===== src/rtl/mem_arbiter.sv =====
// Arbitrates the shared SRAM between the fetch and data ports.
// Round-robin grant, fixed-latency access, registered completion pulses.
module mem_arbiter #(
  parameter int ADDR_W  = 16,
  parameter int DATA_W  = 32,
  parameter int MEM_LAT = 2
) (
  input  logic                clk,
  input  logic                rst,
  input  logic                inst_req,
  input  logic [ADDR_W-1:0]   inst_addr,
  output logic [DATA_W-1:0]   inst_rdata,
  output logic                inst_done,
  output logic                inst_stall,
  input  logic                data_req,
  input  logic [ADDR_W-1:0]   data_addr,
  input  logic [DATA_W/8-1:0] data_we,
  input  logic [DATA_W-1:0]   data_wdata,
  output logic [DATA_W-1:0]   data_rdata,
  output logic                data_done,
  output logic                data_stall,
  output logic                mem_cs,
  output logic [DATA_W/8-1:0] mem_we,
  output logic [ADDR_W-1:0]   mem_addr,
  output logic [DATA_W-1:0]   mem_wdata,
  input  logic [DATA_W-1:0]   mem_rdata
);

  localparam int SW = DATA_W / 8;
  localparam logic [3:0] CNT_INIT = 4'(MEM_LAT - 1);

  typedef enum logic [1:0] {
    IDLE,
    ACCESS,
    RESP
  } state_e;

  state_e            state_q;
  logic [3:0]        cnt_q;
  logic              last_dat_q;
  logic              gnt_dat_q;
  logic              mem_cs_q;
  logic [SW-1:0]     mem_we_q;
  logic [ADDR_W-1:0] mem_addr_q;
  logic [DATA_W-1:0] mem_wdata_q;
  logic [DATA_W-1:0] inst_rdata_q;
  logic [DATA_W-1:0] data_rdata_q;
  logic              inst_done_q;
  logic              data_done_q;
  logic              pick_dat;

  // Data wins a tie unless it was the last port served.
  assign pick_dat = data_req & (~inst_req | ~last_dat_q);

  always_ff @(posedge clk or negedge rst) begin
    if (!rst) begin
      state_q      <= IDLE;
      cnt_q        <= '0;
      last_dat_q   <= 1'b0;
      gnt_dat_q    <= 1'b0;
      mem_cs_q     <= 1'b0;
      mem_we_q     <= '0;
      mem_addr_q   <= '0;
      mem_wdata_q  <= '0;
      inst_rdata_q <= '0;
      data_rdata_q <= '0;
      inst_done_q  <= 1'b0;
      data_done_q  <= 1'b0;
    end else begin
      unique case (state_q)
        IDLE: begin
          if (inst_req | data_req) begin
            gnt_dat_q   <= pick_dat;
            last_dat_q  <= pick_dat;
            mem_cs_q    <= 1'b1;
            mem_addr_q  <= pick_dat ? data_addr : inst_addr;
            mem_we_q    <= pick_dat ? data_we : '0;
            mem_wdata_q <= pick_dat ? data_wdata : '0;
            cnt_q       <= CNT_INIT;
            state_q     <= ACCESS;
          end
        end
        ACCESS: begin
          if (cnt_q == 4'd0) begin
            if (gnt_dat_q) begin
              if (mem_we_q == '0) begin
                data_rdata_q <= mem_rdata;
              end
              data_done_q <= 1'b1;
            end else begin
              inst_rdata_q <= mem_rdata;
              inst_done_q  <= 1'b1;
            end
            mem_cs_q <= 1'b0;
            mem_we_q <= '0;
            state_q  <= RESP;
          end else begin
            cnt_q <= cnt_q - 4'd1;
          end
        end
        RESP: begin
          inst_done_q <= 1'b0;
          data_done_q <= 1'b0;
          state_q     <= IDLE;
        end
        default: begin
          state_q <= IDLE;
        end
      endcase
    end
  end

  assign mem_cs     = mem_cs_q;
  assign mem_we     = mem_we_q;
  assign mem_addr   = mem_addr_q;
  assign mem_wdata  = mem_wdata_q;
  assign inst_rdata = inst_rdata_q;
  assign data_rdata = data_rdata_q;
  assign inst_done  = inst_done_q;
  assign data_done  = data_done_q;
  assign inst_stall = inst_req & ~inst_done_q;
  assign data_stall = data_req & ~data_done_q;

endmodule


===== config.mk =====
export PLATFORM = asap7
export DESIGN_NAME = mem_arbiter
export DESIGN_NICKNAME = d
export VERILOG_FILES = /design/src/rtl/mem_arbiter.sv
export SDC_FILE = /design/constraint.sdc
export NUM_CORES = 1
export LEC_CHECK = 0
export BUFFER_PORTS_ARGS = -buffer_cell BUFx2_ASAP7_75t_R
export CORE_UTILIZATION = 35
export CORNER = WC
export CTS_CLUSTER_SIZE = 10
export DETAILED_ROUTE_END_ITERATION = 10
export PLACE_DENSITY = 0.71
export SLEW_MARGIN = 5
export SYNTH_ARGS = -nofsm -noshare
export SYNTH_HDL_FRONTEND = slang
export SYNTH_SLANG_ARGS = --single-unit

===== constraint.sdc =====
# times in ps, capacitances in fF
create_clock -name clk -period 705 [get_ports clk]
set_input_delay 35.25 -clock clk [delete_from_list [all_inputs] [get_ports clk]]
set_output_delay 35.25 -clock clk [all_outputs]
set_load 10 [all_outputs]

==> results of run 1 <==
[critical path, delay by kind of cell, from the launching register on]
kind,cells,cell delay (ps)
AO/OA/AOI/OAI,1,37
buffers and inverters,2,125
AND/OR/NAND/NOR,3,207
flip-flops,1,121
[through the flow]
step,hold slack (ps),power [mW],std cells
finish,5.23,1.26,1272
CTS,-27.9,1.26,1216
detailed placement,70.2,1.02,980
global route,0.422,1.30,1272
floorplan,7.00,0.892,671
global placement,69.7,1.01,980
[state kept, by name, indices dropped and copies added, names as in the netlist, 2 cells and up]
signal,flops
data_rdata,32
mem_we,4
state_q,2
inst_rdata,32
mem_addr,16
mem_wdata,32
cnt_q,4
[area by class of cell]
cell class                 instances  area (µm²)
tap                              112        3.27
clock inverter                    11        1.36
inverter                         126        5.53
clock buffer                      21        4.18
fill                            1132         102
multi-input combinational        260        26.7
tie                              126        5.51
sequential                       126        47.8
timing repair buffer             490        36.1
[power groups by stage]
| stage | Clock (mW) | Sequential [mW] | Combinational [mW] |
|---|---|---|---|
| after floorplan | 0 | 0.333 | 0.559 |
| after global placement | 0 | 0.342 | 0.670 |
| after detailed placement | 0 | 0.341 | 0.674 |
| after CTS | 0.183 | 0.339 | 0.734 |
| after global routing | 0.189 | 0.344 | 0.765 |
| final | 0.181 | 0.340 | 0.742 |
[layer usage]
layer	GRT usage (%)	up-vias
M7	0	-
M6	0	0
M5	2.37	0
M4	4.85	106
M3	16.1	548
M2	18.2	3905
M1	-	2799
[cells by family (layout without fill, tap and decap cells)]
family / after synthesis / in the layout
AOI/OAI and AO/OA: 165 / 165
buffers and inverters: 159 / 648
DFF: 126 / 126
other: 1 / 126
and+or+nand+nor: 95 / 95
[placed cells by master (no fill, tap or decap), types with 2 or more instances in the layout]
cell / n
BUFx2: 483
AO22x1: 36
INVx6: 3
INVx1: 125
AND2x2: 5
OA21x2: 49
INVx5: 2
OAI21x1: 5
NAND2x1: 50
INVx4: 3
AO21x1: 24
AOI21x1: 2
OA211x2: 20
BUFx5: 5
AO21x2: 28
BUFx10: 20
NOR2x1: 34
TIEHIx1: 126
DFFASRHQNx1: 126
[Yosys cell counts]
cell type	number
TIEHIx1	1
AND2x2	5
OA211x2	20
BUFx6f	2
BUFx3	6
INVx2	1
DFFASRHQNx1	126
BUFx12f	4
OAI21x1	5
INVx1	125
NOR2x1	34
AND3x1	1
AO21x2	28
NAND2x1	50
NAND3x1	1
AO22x1	36
OR5x1	1
AOI21x1	2
AOI211x1	1
AND4x1	1
AND5x2	1
AO21x1	24
AND4x2	1
BUFx2	21
OA21x2	49
[worst paths after layout]
kind                                     from              to  slack [ps]
worst max-delay path                 cnt_q[0]   inst_rdata[9]         167
worst min-delay path            mem_rdata[16]  data_rdata[16]           5
worst max register to register       cnt_q[0]   inst_rdata[9]         167
worst min register to register         mem_cs          mem_cs          85
max in group asynchronous                 rst       mem_we[3]         626
min in group asynchronous                 rst    mem_wdata[9]           7
==> results.md, run 1 <==
* Simple-gate share of the synthesized area at 10.4%
* Max Fclk at between 1.5 and 2 GHz
* Layout Nets at about 1,300
* Width of the die at 17.4 µm
* M2 WL at approximately 770 µm
* Vias per Instance at between 5 and 6
* Critical path arrival at 627 ps
* CP peak stage delay at 145 ps
* Clock sinks at 126
* Largest family of logic cells by synthesized area: compound AO/OA/AOI/OAI gates
* Final ANT Viol Nets at 0
* Hold_buf cts at 204
* Hold depth at 4
* Largest area contributor in the netlist: DFFASRHQNx1
* Vias at ~7,400
* Pre-Repair DR Iteration Count at 4
* Synth area leaders: DFFASRHQNx1 57%, INVx1 6.6%, OA21x2 6.0%
* Int Power at 0.648 mW
* Gpl congestion at 0.544
* Pwr dens at a little under 10,000 nW/µm²
* Crit-path cells: NAND3x1 > OR5x1 > BUFx5 > NAND2x1 > OA21x2 > BUFx2
* CP required at 794 ps
* Post-CTS Setup Inserts at 0
* M3 WL post-DR at 1000 µm
* Share of cells above drive strength 1 at 54.1%
* Compound-Gate Fraction of Synth Area at 21.6%
* Initial core utilization at around 36%
* Synth warnings at 1
* Yosys top cell area share at a little under three fifths
* Clock Path Buffers at 2
* Slowest cell on the critical path: OR5x1
* Hold Path Class: in2reg
* Row Count at between 50 and 60
* Total global-route track usage at 8.42%
* Clk root buf: BUFx4
* Skew final at approximately 8 ps
* DR top layer: M5
* Vias in the first global route at 6,841
* Hold violation count in the final report at 0
* DRT iter0 DRCs at around 140
* Area delta synth->final at 56.3%
* Final Cell Area at between 100 and 150 µm²
* Period utilisation layout at 76.3%
* DRT Wirelength at 2180 µm
* RSZ-0062 raised after global routing: no
* Status: completed
* Setup violators final at 0
* Cts bufs inserted at 17
* IO Pins at 225
* # diodes at 0
* Post-place setup slack at 212 ps
* Clk pwr share at 14.4%
* Fin util at 56.0%
* FF+latch count, synth at 126
* CTS tree: built
* # DRC at 0
* M4 wire len at around 320 µm
* Sequential share of power at 26.9%
* Post-synthesis xor/xnor area fraction at 0%
* Worst-Skew Late Latency at 123 ps
* CP Capture Type: register
* I/O Buffers at 224
* Synth cell types at 25
* Psw at 0.613 mW
* Final Max Slew Viols at 0
* Crit path kind: reg2reg
* Syn Area/Cell at 0.153 µm²
* Remaining global-route overflow at 0
* Die Height at 17.4 µm
* Tightest Pin Transition at ~260 ps
* Logic gate share of total power at about three fifths
* Dpl cell area at around 110 µm²
* Leakage at roughly 1300 nW
* Worst vdd ir at 0.00510 V
* Largest net degree at the start of global routing at about 70
* Adder-Cell Fraction of Synth Area at 0%
* CP max FO at 32
* Crit path launch type: register
* First-pass GRT wire length at 3300 µm
* Post-Syn Area at 83.4 µm²
* Die ar. at 304 µm²
* Clock slew at reported path FFs at ~23 ps
* Tmin final at 538 ps
* H-Tree Depth at 4
* Core area at around 230 µm²
* Mapped Cells at 546
* Worst-case reg-to-reg path depth at 6
* DP HPWL at 1360 µm
* Setup TNS at 0 ps
* Final WS setup at 167 ps
* MaxCap Viol Count at 0
* Post-synthesis sequential area ratio at a little under three fifths
* Routed wire length per instance at 1.71 µm
* Rel. slew slack at 19.3%
* Sw frac at approximately half
No activity file was read; power rests on OpenSTA's default activity.
==> run 2, diff against run 1 <==
--- a/config.mk
+++ b/config.mk
@@ -5,12 +5,13 @@
 export SDC_FILE = /design/constraint.sdc
 export NUM_CORES = 1
 export LEC_CHECK = 0
+export ABC_AREA = 1
 export BUFFER_PORTS_ARGS = -buffer_cell BUFx2_ASAP7_75t_R
 export CORE_UTILIZATION = 35
 export CORNER = WC
 export CTS_CLUSTER_SIZE = 10
 export DETAILED_ROUTE_END_ITERATION = 10
-export PLACE_DENSITY = 0.71
+export PLACE_DENSITY = 0.7
 export SLEW_MARGIN = 5
 export SYNTH_ARGS = -nofsm -noshare
 export SYNTH_HDL_FRONTEND = slang
==> constraint.sdc (replaced) <==
# times in ps, capacitances in fF
create_clock -name clk -period 530 [get_ports clk]
set_input_delay 26.5 -clock clk [delete_from_list [all_inputs] [get_ports clk]]
set_output_delay 26.5 -clock clk [all_outputs]
set_load 10 [all_outputs]
==> results.md, run 2 <==
* Status: completed
* Worst vdd ir at 0.00633 V (+24%)
* Post-synth top cells: 161 x INVx1, 138 x OAI21x1, 126 x DFFASRHQNx1
* Final hold slack at 5.39 ps (+0.161 ps)
* Final WS setup at 41.8 ps (-125 ps)
* Core area at 267 µm² (+15%)
* Largest net degree at the start of global routing at 73 (+5.8%)
* CP max FO at 17 (-47%)
* Final Power at 1.84 mW (+46%)
* Dpl cell area at 119 µm² (+13%)
* Most common cell after layout, fill and taps aside: BUFx2
* Routed wire length per instance at 1.73 µm (+0.94%)
* Post-place setup slack at 89.7 ps (-122 ps)
* Share of cells above drive strength 1 at 47.4% (-6.7 points)
* Synth warnings at 1 (unchanged)
* Final Cell Area at 149 µm² (+14%)
* Pre-Repair DR Iteration Count at 4 (unchanged)
* Rel. slew slack at 17.7% (-1.6 points)
* Layout Nets at 1,455 (+16%)
* Tmin final at 488 ps (-49.6 ps)
* # DRC at 0 (unchanged)
* Post-synthesis sequential area ratio at 49.9% (-7.3 points)
* I/O Buffers at 224 (unchanged)
* M4 wire len at 244 µm (-23%)
* # diodes at 0 (unchanged)
* Synth area leaders: DFFASRHQNx1 50%, OAI21x1 17%, INVx1 7.4%
* Mapped Cells at 666 (+22%)
* DR top layer: M5
* CP required at 617 ps (-177 ps)
* Largest area contributor in the netlist: DFFASRHQNx1
* DRT Wirelength at 2560 µm (+18%)
* Leakage at 1430 nW (+13%)
* FF+latch count, synth at 126 (unchanged)
* Most frequent cells in the layout: 565 x BUFx2, 161 x INVx1, 138 x OAI21x1
* Final Max Slew Viols at 0 (unchanged)
* Fin cells at 1,483 (+17%)
* Initial core utilization at 35.8% (about the same)
* H-Tree Depth at 4 (unchanged)
* Vias in the first global route at 7,876 (+15%)
* Final ANT Viol Nets at 0 (unchanged)
* RSZ-0062 raised after global routing: no
* Die Height at 18.5 µm (+6.3%)
* Synth cell types at 23 (-8.0%)
* M2 WL at 885 µm (+15%)
* Yosys top cell area share at 49.9% (-7.3 points)
* Remaining global-route overflow at 0 (unchanged)
* Fin util at 55.8% (-0.19 points)
* Period utilisation layout at 92.1% (+16 points)
* R2R Setup Slk at 42 ps (-125 ps)
* Clock Path Buffers at 2 (unchanged)
* Max Fclk at 2.05 GHz (+10%)
* Setup violators final at 0 (unchanged)
* Crit-path cells: INVx4 > AO21x1 > BUFx3 > INVx4 > OAI21x1 > BUFx2 > OAI21x1 > BUFx2
* Vias at 8,499 (+16%)
* Most used DFF post-synth: DFFASRHQNx1
* Clock slew at reported path FFs at 25 ps (about the same)
* Slowest cell on the critical path: DFFASRHQNx1
* Pwr dens at 12,300 nW/µm² (+27%)
* Cts bufs inserted at 17 (unchanged)
* Critical path arrival at 575 ps (-52 ps)
* DRT iter0 DRCs at 136 (-4.9%)
* Inst Count DP at 1,116 (+14%)
* M3 WL post-DR at 1280 µm (+28%)
* Post-Syn Area at 95.6 µm² (+15%)
* Row Count at 60 (+7.1%)
* CTS resizes at 0
* Total global-route track usage at 8.62% (+0.20 points)
* IO Pins at 225 (unchanged)
* Skew final at 7.39 ps (-0.629 ps)
* First-pass GRT wire length at 3830 µm (+16%)
* CP peak stage delay at 137 ps (-8 ps)
* CP Capture Type: register
* Crit path launch type: register
* MaxCap Viol Count at 0 (unchanged)
* DP HPWL at 1600 µm (+17%)
* Hold Path Class: in2async
* Worst-Skew Late Latency at 120 ps (-2 ps)
* Crit path kind: reg2reg
* Gpl congestion at 0.535 (-1.5%)
* Setup TNS at 0 ps (unchanged)
* Die ar. at 343 µm² (+13%)
* Count leader, synth: INVx1
* Area delta synth->final at 55.8%
* Clk root buf: BUFx4
* CTS tree: built
* Hold violation count in the final report at 0 (unchanged)
* Width of the die at 18.5 µm (+6.3%)
* Async SR Flop Fraction at 100% (unchanged)
* Clock sinks at 126 (unchanged)
* Tightest Pin Transition at 263 ps (+5.10 ps)
* Vias per Instance at 5.73 (-0.93%)
* Syn Area/Cell at 0.144 µm² (-6.0%)
## run 2: kinds of logic after synthesis
family                 after synthesis  synth area share (%)
buffers and inverters              201                  11.3
AOI/OAI and AO/OA                  178                  21.0
and+or+nand+nor                    160                  17.7
DFF                                126                  49.9
other                                1                0.0457
## run 2: layout make-up
cell class                      count  area, µm²
Inverter                          164       7.28
Fill cell                        1298        118
Clock buffer                       21       4.02
Clock inverter                     10       1.17
Tie cell                          126       5.51
Sequential cell                   126       47.8
Timing Repair Buffer              578       42.7
Tap cell                          120       3.50
Multi-Input combinational cell    338       37.0
## run 2: path summary, 6_finish.rpt
check	from	endpoint	depth (start not counted)
setup reg to reg	gnt_dat_q	mem_addr[12]	8
hold reg to reg	cnt_q[3]	cnt_q[3]	1
hold / removal	rst	data_rdata[30]	5
max in group asynchronous	rst	mem_wdata[27]	5
setup / recovery	gnt_dat_q	mem_addr[12]	8
min in group clk	data_we[2]	mem_we[2]	6
## run 2: power by group
| group | internal, mW | total, mW | switching [mW] |
|---|---|---|---|
| Combinational | 0.340 | 1.17 | 0.829 |
| Sequential | 0.384 | 0.439 | 0.0542 |
| Clock | 0.131 | 0.229 | 0.0983 |
| Total | 0.856 | 1.84 | 0.981 |
## run 2: layer usage
| metal | GRT usage [%] | vias up |
|---|---|---|
| M5 | 3.18 | 0 |
| M4 | 2.49 | 144 |
| M6 | 0 | 0 |
| M3 | 18.2 | 545 |
| M1 | - | 3264 |
| M2 | 18.2 | 4546 |
| M7 | 0 | - |
## run 2: repair_timing
| item | 4_1_cts | 5_1_grt |
|---|---|---|
| hold endpoints to repair | 186 | 129 |
| hold buffers | 231 | 105 |
| setup buffers | 0 | 0 |
## run 2: worst max-delay path, delay by kind of cell (launching register included)
family          cells  cell delay [ps]
flops               1              137
buf+inv             5              219
compound gates      3               88
==> run 3, diff against run 2 <==
--- a/config.mk
+++ b/config.mk
@@ -7,11 +7,11 @@
 export LEC_CHECK = 0
 export ABC_AREA = 1
 export BUFFER_PORTS_ARGS = -buffer_cell BUFx2_ASAP7_75t_R
-export CORE_UTILIZATION = 35
+export CORE_UTILIZATION = 36
 export CORNER = WC
 export CTS_CLUSTER_SIZE = 10
 export DETAILED_ROUTE_END_ITERATION = 10
-export PLACE_DENSITY = 0.7
+export PLACE_DENSITY = 0.71
 export SLEW_MARGIN = 5
 export SYNTH_ARGS = -nofsm -noshare
 export SYNTH_HDL_FRONTEND = slang
==> results.md, run 3 (synthesis results as in run 2) <==
* Status: completed
* Final ANT Viol Nets at 0 (unchanged)
* Pwr dens at 12,400 nW/µm² (+0.16%)
* Fin util at 56.7% (+0.83 points)
* H-Tree Depth at 4 (unchanged)
* Routed wire length per instance at 1.74 µm (+0.69%)
* Setup TNS at 0 ps (unchanged)
* Gpl congestion at 0.539 (+0.75%)
* Vias in the first global route at 7,871 (-0.063%)
* Die Height at 18.3 µm (-1.2%)
* Rel. slew slack at 23.1% (+5.4 points)
* Core area at 263 µm² (-1.3%)
* Worst-Skew Late Latency at 122 ps (about the same)
* Most frequent cells in the layout: 564 x BUFx2, 161 x INVx1, 138 x OAI21x1
* Cts bufs inserted at 17 (unchanged)
* Worst vdd ir at 0.00610 V (-3.7%)
* RSZ-0062 raised after global routing: no
* Period utilisation layout at 89.5% (-2.6 points)
* Crit path kind: reg2reg
* Layout Nets at 1,453 (-0.14%)
* Skew final at 7.61 ps (+0.225 ps)
* CP max FO at 37 (+20)
* Total global-route track usage at 8.75% (+0.13 points)
* First-pass GRT wire length at 3830 µm (unchanged)
* Vias per Instance at 5.79 (+1.0%)
* Width of the die at 18.3 µm (-1.2%)
* Remaining global-route overflow at 0 (unchanged)
* Share of cells above drive strength 1 at 47.4% (about the same)
* Final Max Slew Viols at 0 (unchanged)
* Hold violation count in the final report at 0 (unchanged)
* Max Fclk at 2.11 GHz (+2.9%)
* Tightest Pin Transition at 246 ps (-17.1 ps)
* R2R Setup Slk at 56 ps (+14 ps)
* CTS tree: built
* Die ar. at 335 µm² (-2.5%)
* Initial core utilization at 36.3% (+0.48 points)
* Clock Path Buffers at 2 (unchanged)
* # fillers at 1,266 (-2.5%)
* Sequential Area at 47.8 µm² (unchanged)
* Crit path launch type: register
* # DRC at 0 (unchanged)
* # diodes at 0 (unchanged)
* Setup violators final at 0 (unchanged)
* DRT Wirelength at 2580 µm (+0.62%)
* I/O Buffers at 224 (unchanged)
* Final hold slack at 6.60 ps (+1.21 ps)
* Row Count at 60 (unchanged)
* Clk root buf: BUFx4
* Clock slew at reported path FFs at 23 ps (-2 ps)
* Pre-Repair DR Iteration Count at 3 (-1)
* Most common cell after layout, fill and taps aside: BUFx2
* MaxCap Viol Count at 0 (unchanged)
* Area delta synth->final at 56.0%
* CP required at 619 ps (+2 ps)
* DP HPWL at 1580 µm (-1.1%)
* Clock sinks at 126 (unchanged)
* Area used by multi-input combinational logic at 37.0 µm² (unchanged)
* Tmin final at 474 ps (-13.9 ps)
* Largest net degree at the start of global routing at 70 (-4.1%)
* CP Capture Type: register
* DRT iter0 DRCs at 216 (+59%)
* Critical path arrival at 563 ps (-12 ps)
* Hold Path Class: in2async
* Vias at 8,581 (+0.96%)
* Leakage at 1430 nW (about the same)
* Final Power at 1.84 mW (+0.31%)
* CTS resizes at 0 (unchanged)
* IO Pins at 225 (unchanged)
[run 3: changes by cell type in the layout (fill, tap and decap cells not counted)]
cell	previous run	this run
BUFx2	565	564
BUFx3	6	4
CKINVDCx6p67	0	1
INVx3	1	2
INVx4	6	5
INVx5	3	1
INVx6	1	4
[run 3: cell type report]
type                    instances  share of cell area (%)
clock buffers                  20                    2.65
clock inverters                12                    1.10
inverters                     164                    4.88
multi-input cells             338                    24.8
flip-flops and latches        126                    32.0
well taps                     120                    2.34
tie cells                     126                    3.69
repair buffers                576                    28.5
[run 3: report_power, final]
group | switching [mW] | leakage (nW) | total, mW | internal [mW]
logic | 0.830 | 1030 | 1.17 | 0.337
registers | 0.0554 | 292 | 0.440 | 0.384
clock network | 0.103 | 102 | 0.235 | 0.132
[run 3: final timing paths]
path	from	endpoint	depth (start not counted)
worst min-delay path	rst	cnt_q[0]	5
worst max-delay path	gnt_dat_q	mem_wdata[20]	5
worst min register to register	cnt_q[3]	cnt_q[3]	1
max in group asynchronous	rst	mem_addr[0]	5
worst max register to register	gnt_dat_q	mem_wdata[20]	5
min in group clk	data_we[0]	mem_we[0]	6
[run 3: stage by stage]
stage | setup slack [ps] | area (µm²) | cells
2_1_floorplan | 155 | 101 | 791
3_3_place_gp | 81.2 | 119 | 1114
3_5_place_dp | 74.0 | 119 | 1114
4_1_cts | 60.6 | 141 | 1376
5_1_grt | 37.1 | 149 | 1482
6_report | 55.7 | 149 | 1482
[run 3: what timing repair did]
item / CTS / global route
setup buffers: 0 / 0
hold buffers: 230 / 106
hold endpoints to repair: 183 / 125
[run 3: critical path: stages (launching register included)]
cell	delay, ps
DFFASRHQNx1	136
INVx4	23
AO21x1	61
NOR2x2	110
AO21x2	70
BUFx2	28
[run 3: per-layer routing]
layer | up-vias | GRT usage (%) | wire, µm
M1 | 3262 | - | -
M2 | 4602 | 19.3 | 893
M3 | 572 | 17.6 | 1310
M4 | 145 | 2.19 | 236
M5 | 0 | 3.93 | 139
M6 | 0 | 0 | 0
M7 | - | 0 | 0
